==> config.mk <==
export PLATFORM = ihp-sg13g2
export DESIGN_NAME = imem_loader
export DESIGN_NICKNAME = d
export VERILOG_FILES = /design/src/rtl/imem_loader.sv
export SDC_FILE = /design/constraint.sdc
export NUM_CORES = 1
export LEC_CHECK = 0
export BUFFER_PORTS_ARGS = -buffer_cell sg13g2_buf_2
export CORE_ASPECT_RATIO = 0.5
export CORE_UTILIZATION = 50
export DETAILED_ROUTE_END_ITERATION = 6
export PLACE_DENSITY_LB_ADDON = 0.08
export SETUP_SLACK_MARGIN = 0.02
export SLEW_MARGIN = 15
export SYNTH_ARGS = -nofsm -noshare
export SYNTH_HDL_FRONTEND = slang
export SYNTH_SLANG_ARGS = --single-unit
==> constraint.sdc <==
create_clock -name clk -period 1.7 [get_ports clk]
set_clock_uncertainty 0.2 [all_clocks]
set_input_delay 0.17 -clock clk [delete_from_list [all_inputs] [get_ports clk]]
set_output_delay 0.17 -clock clk [all_outputs]
set_load 0.05 [all_outputs]
==> src/rtl/imem_loader.sv <==
// imem_loader: byte-stream loader writing 24-bit instructions to imem; optional checksum via IMEM_LOADER_CHECKSUM_EN
module imem_loader #(
  parameter int ADDR_W = 8,
  parameter int INSN_W = 24
) (
  input  logic              clk,
  input  logic              rst,
  input  logic              restart,
  input  logic              in_valid,
  input  logic [7:0]        in_data,
  output logic              in_ready,
  output logic              imem_we,
  output logic [ADDR_W-1:0] imem_addr,
  output logic [INSN_W-1:0] imem_wdata,
  output logic              cpu_hold,
  output logic              done,
  output logic              err
);
  typedef enum logic [2:0] {HDR, DATA, WR, CHK, DONE, ERR} state_t;
  state_t state, state_n;
  logic [ADDR_W:0] n_q, addr;
  logic [1:0] idx;
  logic [INSN_W-1:0] word;
  logic hdr_bad, last;
`ifdef IMEM_LOADER_CHECKSUM_EN
  logic [7:0] csum;
  localparam state_t AFTER_WR = CHK;
`else
  localparam state_t AFTER_WR = DONE;
`endif
  assign hdr_bad = in_data == 8'd0 || 32'(in_data) > (32'd1 << ADDR_W);
  assign last = addr + (ADDR_W+1)'(1) == n_q;
  assign in_ready = state == HDR || state == DATA || state == CHK;
  assign imem_we = state == WR;
  assign imem_addr = addr[ADDR_W-1:0];
  assign imem_wdata = word;
  assign cpu_hold = state != DONE;
  assign done = state == DONE;
  assign err = state == ERR;
  // state register
  always_ff @(posedge clk or posedge rst)
    if (rst) state <= HDR;
    else state <= state_n;
  // next-state decode; restart overrides everything, discarding any same-cycle byte
  always_comb begin
    state_n = state;
    if (restart) state_n = HDR;
    else
      case (state)
        HDR:  if (in_valid) state_n = hdr_bad ? ERR : DATA;
        DATA: if (in_valid && idx == 2'd2) state_n = WR;
        WR:   state_n = last ? AFTER_WR : DATA;
`ifdef IMEM_LOADER_CHECKSUM_EN
        CHK:  if (in_valid) state_n = in_data == csum ? DONE : ERR;
`endif
        default: ;
      endcase
  end
  // count, address, byte assembly and running checksum
  always_ff @(posedge clk or posedge rst)
    if (rst) begin
      n_q <= '0;
      addr <= '0;
      idx <= '0;
      word <= '0;
`ifdef IMEM_LOADER_CHECKSUM_EN
      csum <= '0;
`endif
    end else if (restart) begin
      n_q <= '0;
      addr <= '0;
      idx <= '0;
`ifdef IMEM_LOADER_CHECKSUM_EN
      csum <= '0;
`endif
    end else begin
      if (state == HDR && in_valid) begin
        n_q <= (ADDR_W+1)'(in_data);
        addr <= '0;
        idx <= '0;
`ifdef IMEM_LOADER_CHECKSUM_EN
        csum <= in_data;
`endif
      end
      if (state == DATA && in_valid) begin
        word <= {word[INSN_W-9:0], in_data};
        idx <= idx == 2'd2 ? 2'd0 : idx + 2'd1;
`ifdef IMEM_LOADER_CHECKSUM_EN
        csum <= csum ^ in_data;
`endif
      end
      if (state == WR) addr <= addr + (ADDR_W+1)'(1);
    end
endmodule

After elaboration in Yosys (flattened, before gate mapping):

Cells that the tools add are included.

* bits in registers: 47
* input port bits: 12
* output and inout port bits: 37
* logic and storage cells: 46

* add/sub/neg operators: 2
* equality and inequality tests: 10
* muxes and demuxes: 15
* bitwise operators: 1
* reduce and logical (&&, ||, !) cells: 13

Operator list (number)
* 2-to-1 mux 9 bit: 5
* 2-to-1 mux 3 bit: 5
* adder 9 x 1 -> 9 bit (second input constant): 1
* equality test 9 bit: 1
* != test 3 bit (second input constant): 3
* case mux 3 bit (3 select lines): 1
* logical NOT 8 bit: 1
* 2-to-1 mux 2 bit: 4
* equality test 3 x 2 -> 1 bit (second input constant): 2
* equality test 3 bit (second input constant): 2
* nonzero test 3 bit: 2
* nonzero test 4 bit: 1
* equality test 3 x 1 -> 1 bit (second input constant): 1
* logical AND 1 bit: 3
* logical NOT 3 bit: 1
* AND reduction 3 bit: 1
* adder 2 x 1 -> 2 bit (second input constant): 1
* equality test 2 bit (second input constant): 1
* logical OR 1 bit: 2
* AND reduction 2 bit: 1
* nonzero test 2 bit: 1
* NOT 1 bit: 1

Logic depth before layout (Yosys ltp):

Gate-level depths: netlist (run 1).

* depth in word-level cells: 5
* gate-level depth with buffers: 6
* depth with buffers taken out: 5

Least setup slack after synthesis (run 1):

Ideal clock, no wire load.

* kind: register -> output
* start: register state[1]
* end: output done
* arrival time: 1021 ps
* required time: 1330 ps
* slack: 309 ps
* cell stages (with the launch flop): 4
* path buffers: 1
* path through: dfrbpq_1 > buf_2 > nand3b_1 > inv_1

* word-level cells in the longest chain between the ends: 1

Ends and longest elaborated chain
* from (decl): line 20 `state_t state, state_n;`
* from (signal assigned): line 43 `else state <= state_n;`
* equality test 3 bit: line 38 `assign done = state == DONE;`
* to (decl): line 16 `output logic done,`

Every way passes these cells.

Final worst setup path (run 1):

* start: input restart
* end: register word[15] (netlist: imem_wdata[15])

* word-level cells in the longest chain between the ends: 2

Ends and longest elaborated chain
* from (decl): line 8 `input logic restart,`
* NOT 1 bit (no source line)
* AND reduction 2 bit (no source line)
* to (signal assigned): line 86 `word <= {word[INSN_W-9:0], in_data};`
* to (decl): line 23 `logic [INSN_W-1:0] word;`

Every way passes these cells.
A chain may end at the register's enable or synchronous reset.

==> impl_metrics.tcl, run 1 <==
set metrics [dict create \
    cts_resized 0 \
    p_clk_share_pct 13.1 \
    worst_pin_slew_ns 0.312 \
    grt_pass1_vias 1883 \
    p_int_mw 2.36 \
    cts_hold_buf 9 \
    utilization_pct 63.4 \
    cts_tree "done" \
    critPathLaunchType "primary input" \
    path_clk_slew_ns 0.04 \
    clockBufferDepth 2 \
    nets 302 \
    wl_per_cell_microns 25.7 \
    clk_latency_ns 0.23 \
    numCtsBuffers 9 \
    initial_core_util_pct 53.5 \
    port_buffers 48 \
    synth_cells 216 \
    wl_metal3_mm 3.68 \
    grt_pass1_wl_mm 12.0 \
    numClockSinks 46 \
    pwr-share-comb_pct 27.7 \
    cp_cell_sequence "dlygate4sd3_1 > buf_2 > nor2_1 > nand3_1 > buf_2 > mux2_1" \
    fin_hold_ws_ns 0.0142 \
    p_seq_share_pct 59.2 \
    drtIter0Drc 113 \
    leakage_nw 210 \
    p_per_area_mw_per_mm2 669 \
    synth_area_leader_cell "dfrbpq_1" \
    finalMaxSlewViolations 0 \
    core_sq_mm 0.00778 \
    dieArea_sq_mm 0.0163 \
    crit_type "in -> reg" \
    dp_slack_ns 0.277 \
    post-route-drc-count 0 \
    path_max_fanout 7 \
    fmax_mhz 671 \
    firstDrtPassIters 4 \
    place.gp.congestion 0.468 \
    grt_max_degree 9 \
    htreeDepth 3 \
    peakVddDrop_uv 5350 \
    drv_cap 0 \
    synth.avg_cell_area_sq_um 19.3 \
    fin_setup_tns_ns 0 \
    p_total_mw 3.30 \
    rows 16 \
    antenna_cells 0 \
    via_per_inst 6.00 \
    track_usage_pct 6.63 \
    fanout_violations 0 \
    relSlewSlack_pct 87.6 \
    fin_crit_sh_pct 87.7 \
    hold_class "in -> reg" \
    layout_common_cells "50 x buf_2, 46 x dfrbpq_1, 33 x mux2_1, 19 x o21ai_1, 16 x buf_1" \
    wl_mm 7.45 \
    p_sw_uw 941 \
    grt.overflow.total 0 \
    fin_ws_ns 0.209 \
    synth_top_cell_area_share_pct 54.1 \
    die-width_microns 164 \
    nWellTaps 0 \
    p_sw_share_pct 28.5 \
    syn_nets 228 \
    die-height_microns 99.5 \
    ios 49 \
    endpoint_kind "register" \
    area_growth_pct 18.4 \
    fillers 381 \
    slowest_stage "dlygate4sd3_1" \
    layout_commonest_cell "buf_2" \
    postCtsSetupBuffers 0 \
    drive_gt1_share_pct 22.1 \
    ant_nets 0 \
    ys_ff_latch 46 \
    dr_wl_metal4_microns 76 \
    antenna_found_initial 0 \
    cts.root.buffer_cell "buf_4" \
    vias 1741 \
    seq_area_frac_synth_pct 54.1 \
    min_period_ns 1.49 \
    max_stage_delay_ns 0.37 \
    rsz0062_at_grt "false" \
    worstPathArrival_ns 1.41 \
    cp_common_cell "buf_2" \
    yosys_warnings 1 \
    netlist_top_cells_area "dfrbpq_1 54%, mux2_1 14%, o21ai_1 4.1%" \
    synth_area_sq_mm 0.00417 \
    synthDistinctLibCells 29 \
    cp.required_ns 1.62 \
    hpwl_mm 5.80 \
    status "finished, final reports clean" \
    hold_violations 0 \
    wl_metal2_mm 3.69 \
    setup_viol 0 \
]
path summary, 6_finish.rpt:
check | startpoint | slack [ns] | cells past startpoint | endpoint
worst min-delay path | in_valid | 0.01 | 4 | idx[1]
min in group asynchronous | rst | 0.08 | 2 | addr[7]
worst max-delay path | restart | 0.21 | 6 | imem_wdata[15]
worst min register to register | idx[1] | 0.12 | 2 | idx[1]
max in group asynchronous | rst | 0.83 | 4 | idx[1]
worst max register to register | addr[3] | 0.26 | 5 | state[2]
power by group through the flow:
| stage | clock network (mW) | registers [mW] | logic [mW] |
|---|---|---|---|
| floorplan | 0 | 2.36 | 0.237 |
| global placement | 0 | 1.97 | 0.901 |
| detailed placement | 0 | 1.98 | 0.909 |
| CTS | 0.441 | 1.96 | 0.924 |
| global route | 0.483 | 1.99 | 0.963 |
| finish | 0.434 | 1.96 | 0.914 |
cell usage after synthesis:
cell type / n
nor4_1: 4
mux2_1: 33
inv_1: 5
buf_2: 3
nor3_1: 6
nand3b_1: 3
nand2_1: 8
nand3_1: 6
a221oi_1: 3
a21oi_1: 5
o21ai_1: 19
buf_1: 8
nor3_2: 1
or2_1: 1
buf_4: 3
and2_1: 13
a22oi_1: 1
nand4_1: 1
and3_1: 2
nor2_2: 1
xor2_1: 4
nand2b_1: 7
a21o_1: 2
or4_1: 2
or2_2: 1
xnor2_1: 5
dfrbpq_1: 46
nor2_1: 12
nor2b_1: 11
cell families after synthesis:
family | synth area share (%)
DFF | 54.1
muxes | 14.4
and+or+nand+nor | 17.5
AOI/OAI and AO/OA | 7.14
buffers and inverters | 3.75
xor gates and xnor gates | 3.14
layout make-up:
type | count | area [sq um] | area share [%]
Sequential cell | 46 | 2250 | 45.7
Clock inverter | 2 | 10.9 | 0.221
Clock buffer | 9 | 131 | 2.65
Timing Repair Buffer | 77 | 755 | 15.3
Inverter | 5 | 27.2 | 0.552
Multi-Input combinational cell | 151 | 1760 | 35.6
state kept, by name (all words and copies together), names as in the netlist:
signal / count
imem_wdata: 24
idx: 2
state: 3
addr: 9
n_q: 8
per-layer routing:
metal / vias to the layer above / global-route usage [%] / share of wire [%]
Metal1: 932 / - / -
Metal3: 16 / 11.9 / 49
Metal4: 0 / 0 / 1.0
Metal5: - / 0 / 0
Metal2: 793 / 15.0 / 50
stage by stage:
stage	cell area, sq um	std cells
global route	4930	290
CTS	4930	290
detailed placement	4640	270
finish	4930	290
global placement	4640	270
floorplan	4170	216
worst max-delay path, delay by kind of cell:
| kind | cells | cell delay, ns |
|---|---|---|
| buf+inv | 3 | 0.68 |
| simple gates | 2 | 0.40 |
| mux | 1 | 0.15 |
No activity file was read; power rests on OpenSTA's default activity.
==> run 2: changes to the inputs <==
ABC_AREA = 1   (was not set)
SETUP_SLACK_MARGIN = 0.2   (was 0.02)
==> run 2 against run 1 <==
Non-clock buffer count rose by 11. Global-route usage fell by 0.25 points. Highest routed layer unchanged. Synthesized area fell by 4.2%. Die area fell by 3.0%. Design area fell by 1.4%. Hold slack improved by 0.029 ns. Critical path type is now reg -> reg. Count of clock-buffer cells in the layout did not move. Register-to-register slack got worse by 0.04 ns. Largest cell class unchanged. Critical endpoint is now state[2].
==> impl_metrics.tcl, run 2 <==
set metrics [dict create \
    fin_setup_tns_ns 0 \
    nWellTaps 0 \
    via_per_inst 5.47 \
    r2r-end "state[2]" \
    rows 16 \
    grt.overflow.total 0 \
    wl_metal2_mm 3.66 \
    fin_ws_ns 0.221 \
    syn_nets 262 \
    core_sq_mm 0.00761 \
    status "finished, final reports clean" \
    cts.root.buffer_cell "buf_4" \
    synth.most_common_cell "nand2_1" \
    ys.flop_type "dfrbpq_1" \
    wl_mm 7.03 \
    initial_core_util_pct 52.5 \
    peakVddDrop_uv 13500 \
    htreeDepth 3 \
    endpoint_kind "register" \
    p_int_mw 2.56 \
    antenna_found_initial 0 \
    synthDistinctLibCells 24 \
    p_clk_share_pct 11.1 \
    layout_commonest_cell "buf_2" \
    final_cell_area_sq_mm 0.00486 \
    post-route-drc-count 0 \
    path_max_fanout 5 \
    setup_viol 0 \
    grt_pass1_vias 1862 \
    netlist_top_cells_area "dfrbpq_1 56%, nand2_1 10%, o21ai_1 6.6%" \
    crit_end "state[2]" \
    firstDrtPassIters 4 \
    fanout_violations 0 \
    synth.area.mux_share_pct 3.18 \
    layout_common_cells "58 x buf_2, 54 x nand2_1, 42 x dfrbpq_1, 32 x inv_1, 29 x o21ai_1" \
    pwr-share-comb_pct 33.9 \
    dpl_cell_area_sq_mm 0.00446 \
    ant_nets 0 \
    seq_area_frac_synth_pct 56.5 \
    fillers 392 \
    crit_path_start "addr[1]" \
    hold_violations 0 \
    nets 346 \
    fmax_mhz 676 \
    synth-xor-area-share_pct 2.91 \
    p_sw_mw 1.27 \
    synth.avg_cell_area_sq_um 16.0 \
    leakage_nw 198 \
    area_growth_pct 21.9 \
    relSlewSlack_pct 84.3 \
    port_buffers 48 \
    drive_gt1_share_pct 24.9 \
    synth-simple-area-share_pct 20.5 \
    finalMaxSlewViolations 0 \
    synth_comb_area_leader "simple AND/OR/NAND/NOR gates" \
    wl_per_cell_microns 21.1 \
    reg2regPathDepth 12 \
    synth_cells 250 \
    numClockSinks 46 \
    regToRegSetupSlack_ns 0.22 \
    numCtsBuffers 9 \
    drv_cap 0 \
    largest_reg_flops 24 \
    clockBufferDepth 2 \
    worst_pin_slew_ns 0.394 \
    synth_area_leader_cell "dfrbpq_1" \
    dieArea_sq_mm 0.0158 \
    ios 49 \
    grt_max_degree 9 \
    track_usage_pct 6.38 \
    wl_metal3_mm 3.24 \
    drtIter0Drc 83 \
    grt_pass1_wl_mm 11.1 \
    hpwl_mm 5.30 \
    fin_crit_sh_pct 87.0 \
    antenna_cells 0 \
    min_period_ns 1.48 \
    synth_compound_gate_area_share_pct 9.55 \
    dp_slack_ns 0.125 \
    p_per_area_mw_per_mm2 787 \
    cts_tree "done" \
    crit-reg2reg-launch "addr[1]" \
    hold_class "in -> reg" \
    path_clk_slew_ns 0.04 \
    place.gp.congestion 0.530 \
    dr_wl_metal4_microns 133 \
    clk_latency_ns 0.23 \
    cp.required_ns 1.61 \
    synth_area_sq_mm 0.00399 \
    synth_common_cells "56 x nand2_1, 46 x dfrbpq_1, 32 x inv_1" \
    die-width_microns 161 \
    worstPathArrival_ns 1.39 \
    p_sw_share_pct 33.1 \
    p_seq_share_pct 55.0 \
    die-height_microns 98.2 \
    rsz0062_at_grt "true" \
    critPathLaunchType "register" \
    crit_type "reg -> reg" \
    synth_top_cell_area_share_pct 56.5 \
    vias 1826 \
    ys_ff_latch 46 \
    yosys_warnings 1 \
]
run 2: cell types whose count changed after synthesis, sizes merged, moves of 3 or more:
cell / before / now
a21oi: 5 / 13
a221oi: 3 / 0
and2: 13 / 0
inv: 5 / 32
mux2: 33 / 7
nand2: 8 / 59
nand2b: 7 / 2
nor2b: 11 / 2
o21ai: 19 / 29
xor2: 4 / 1
run 2: cells by family (layout without fill, tap and decap cells):
group | after synthesis | count (layout)
flip-flops | 46 | 46
XOR/XNOR | 8 | 8
buffers and inverters | 47 | 131
AO/OA/AOI/OAI | 42 | 42
multiplexers | 7 | 7
AND/OR/NAND/NOR | 100 | 100
run 2: layout make-up:
cell class              instances  area [sq um]  area share, %
clock buffers                   9           131           2.69
clock inverters                 2          10.9          0.224
inverters                      32           178           3.66
multi-input cells             157          1460           30.0
flip-flops and latches         46          2260           46.5
repair buffers                 88           826           17.0
run 2: power by group through the flow:
stage / sequential, mW / combinational, mW / clock [mW]
4_1_cts: 2.10 / 1.29 / 0.435
5_1_grt: 2.14 / 1.40 / 0.476
3_5_place_dp: 2.11 / 1.28 / 0
6_report: 2.10 / 1.30 / 0.424
3_3_place_gp: 2.11 / 1.26 / 0
2_1_floorplan: 2.54 / 0.466 / 0
run 2: how the worst min path moves through the flow:
stage / start / endpoint / slack (ns) / cells past startpoint
after floorplan: in_data[7] / imem_wdata[7] / 0.07 / 2
after global placement: idx[0] / idx[0] / 0.09 / 1
after detailed placement: imem_wdata[20] / imem_wdata[20] / 0.09 / 2
after CTS: restart / n_q[3] / 0.03 / 4
after global routing: restart / n_q[3] / 0.03 / 4
final: restart / n_q[1] / 0.04 / 4
run 2: timing repair:
action,4_1_cts,5_1_grt
gates resized for setup,0,14
hold buffers,9,0
endpoints found under the hold margin,17,0
setup endpoints to repair,2,34
pin swaps,2,9
setup buffers,4,7
run 2: critical path, cell delays in order, from the launching register on:
cell	delay [ns]
dfrbpq_2	0.21
nand3_1	0.13
nor3_2	0.14
nand3_1	0.14
buf_1	0.11
nand2b_1	0.06
nand2_2	0.06
nand2_1	0.04
nor2b_2	0.10
nand2_1	0.05
nand2_1	0.04
nand2_2	0.04
nand2_1	0.03
run 2: layer usage:
metal   vias to the layer above  share of wire, %  track usage [%]
Metal1                     1000                 -                -
Metal2                      796                52             15.6
Metal3                       30                46             10.5
Metal4                        0               1.9            0.120
Metal5                        -                 0                0
run 2: metrics by stage:
stage	utilization, %	total power [mW]	hold slack, ns	std cells
3_3_place_gp	58.7	3.37	0.0893	303
4_1_cts	62.9	3.82	0.0286	327
2_1_floorplan	-	3.01	0.0694	250
5_1_grt	64.0	4.01	0.0307	334
6_report	64.0	3.83	0.0436	334
3_5_place_dp	58.7	3.39	0.0943	303
==> run 3: changes to the inputs <==
ABC_AREA = not set   (was 1)
==> run 3 against run 2 <==
Via count down 3.5%. Clock power up 3%. First-iteration DRC count up 28%. Register-to-register slack better by 0.04 ns. Count of clock-buffer cells in the layout unchanged. Fmax up 2.8%. Combinational power down 29%. Sequential power down 7%. Sequential share of layout area down 1.3 points. Hold slack worse by 0.028 ns. Largest cell class unchanged. Largest power group unchanged. Highest routed layer unchanged.
==> impl_metrics.tcl, run 3 (synthesis results as in run 1) <==
set metrics [dict create \
    area_growth_pct 19.9 \
    antenna_cells 0 \
    layout_common_cells "50 x buf_2, 46 x dfrbpq_1, 33 x mux2_1, 20 x buf_1, 19 x o21ai_1" \
    setup_viol 0 \
    p_total_mw 3.31 \
    p_per_area_mw_per_mm2 663 \
    fin_setup_tns_ns 0 \
    worst_pin_slew_ns 0.238 \
    place.gp.congestion 0.468 \
    status "finished, final reports clean" \
    core_sq_mm 0.00778 \
    hold_violations 0 \
    largest_reg_flops 24 \
    die-height_microns 99.5 \
    layout_commonest_cell "buf_2" \
    dieArea_sq_mm 0.0163 \
    final_cell_area_sq_mm 0.00499 \
    pwr-share-comb_pct 27.7 \
    hold_class "in -> reg" \
    reg2regPathDepth 5 \
    finalMaxSlewViolations 0 \
    fin_ws_ns 0.261 \
    die-width_microns 164 \
    grt.overflow.total 0 \
    ios 49 \
    p_sw_share_pct 28.6 \
    utilization_pct 64.2 \
    relSlewSlack_pct 90.5 \
    track_usage_pct 6.65 \
    htreeDepth 3 \
    rows 16 \
    dp_slack_ns 0.277 \
    holdPathStages 4 \
    numCtsBuffers 9 \
    wl_per_cell_microns 25.5 \
    cts_tree "done" \
    clk_latency_ns 0.23 \
    drv_cap 0 \
    fanout_violations 0 \
    fin_hold_ws_ns 0.0152 \
    nets 308 \
    port_buffers 48 \
    path_max_fanout 8 \
    endpoint_kind "register" \
    cts.root.buffer_cell "buf_4" \
    post-route-drc-count 0 \
    peakVddDrop_uv 5340 \
    worstHoldEndpoint "idx[1]" \
    initial_core_util_pct 53.5 \
    min_period_ns 1.44 \
    cp.required_ns 1.60 \
    instances_no_fill 296 \
    ant_nets 0 \
    crit_type "reg -> reg" \
    cts_resized 0 \
    hpwl_mm 5.80 \
    antenna_found_initial 0 \
    worstPathArrival_ns 1.34 \
    grt_max_degree 9 \
    via_per_inst 5.96 \
    crit-reg2reg-launch "addr[3]" \
    regToRegSetupSlack_ns 0.26 \
    p_clk_share_pct 13.1 \
    vias 1763 \
    nWellTaps 0 \
    r2r-end "state[2]" \
    dpl_cell_area_sq_mm 0.00464 \
    max_stage_delay_ns 0.27 \
    numClockSinks 46 \
    crit_buf_inv 0 \
    cp_cell_sequence "nand3_1 > nor3_2 > xor2_1 > or4_1 > a221oi_1" \
    fmax_mhz 695 \
    dp_cells 270 \
    p_seq_share_pct 59.1 \
    crit_path_start "addr[3]" \
    leakage_nw 207 \
    grt_pass1_vias 1891 \
    cp_top_family "simple AND/OR/NAND/NOR gates" \
    path_clk_slew_ns 0.05 \
    holdCritStartpoint "in_valid" \
    slowest_stage "dfrbpq_1" \
    critPathLaunchType "register" \
    fillers 376 \
    grt_pass1_wl_mm 12.1 \
    p_int_mw 2.36 \
    wl_mm 7.56 \
    fin_crit_sh_pct 84.7 \
    p_sw_uw 945 \
    drtIter0Drc 106 \
    firstDrtPassIters 4 \
    rsz0062_at_grt "true" \
    drive_gt1_share_pct 22.0 \
    clockBufferDepth 2 \
]
-- run 3: cell types whose count changed in the layout (fill, tap and decap cells not counted), moves of 5 or more --
cell      delta
buf_2        -8
a21oi_1      -8
nand2_1     -46
o21ai_1     -10
and2_1      +13
inv_1       -25
nand2_2      -5
mux2_1      +26
nand2b_1     +5
nor2b_1     +10
-- run 3: area by class of cell --
| class | instances | area (sq um) | share of cell area (%) |
|---|---|---|---|
| repair buffers | 83 | 815 | 16.3 |
| clock inverters | 2 | 10.9 | 0.218 |
| flip-flops and latches | 46 | 2250 | 45.1 |
| multi-input cells | 151 | 1760 | 35.2 |
| inverters | 5 | 27.2 | 0.545 |
| clock buffers | 9 | 131 | 2.62 |
-- run 3: power by group through the flow --
stage / logic [mW] / clock network, mW / registers, mW
finish: 0.918 / 0.435 / 1.96
global route: 0.968 / 0.483 / 1.99
CTS: 0.925 / 0.441 / 1.96
detailed placement: 0.909 / 0 / 1.98
global placement: 0.901 / 0 / 1.97
floorplan: 0.237 / 0 / 2.36
-- run 3: timing repair --
item,4_1_cts,5_1_grt
hold endpoints to repair,10,0
endpoints found under the setup margin,0,24
hold buffers,10,0
setup buffers,0,5
-- run 3: worst register-to-register path, stage by stage (launching register included) --
cell      delay, ns
dfrbpq_1       0.27
nand3_1        0.21
nor3_2         0.17
xor2_1         0.11
or4_1          0.20
a221oi_1       0.14
-- run 3: how the worst max path moves through the flow --
stage	to	cells after the start	slack, ns
2_1_floorplan	done	3	0.31
3_3_place_gp	state[2]	5	0.33
3_5_place_dp	imem_wdata[16]	5	0.28
4_1_cts	imem_wdata[16]	6	0.22
5_1_grt	state[2]	5	0.12
6_report	state[2]	5	0.26
-- run 3: metal layers --
layer / GRT usage, % / vias to the layer above / wire, microns
Metal1: - / 944 / -
Metal2: 14.9 / 799 / 3750
Metal3: 12.0 / 20 / 3710
Metal4: 0 / 0 / 97
Metal5: 0 / - / 0
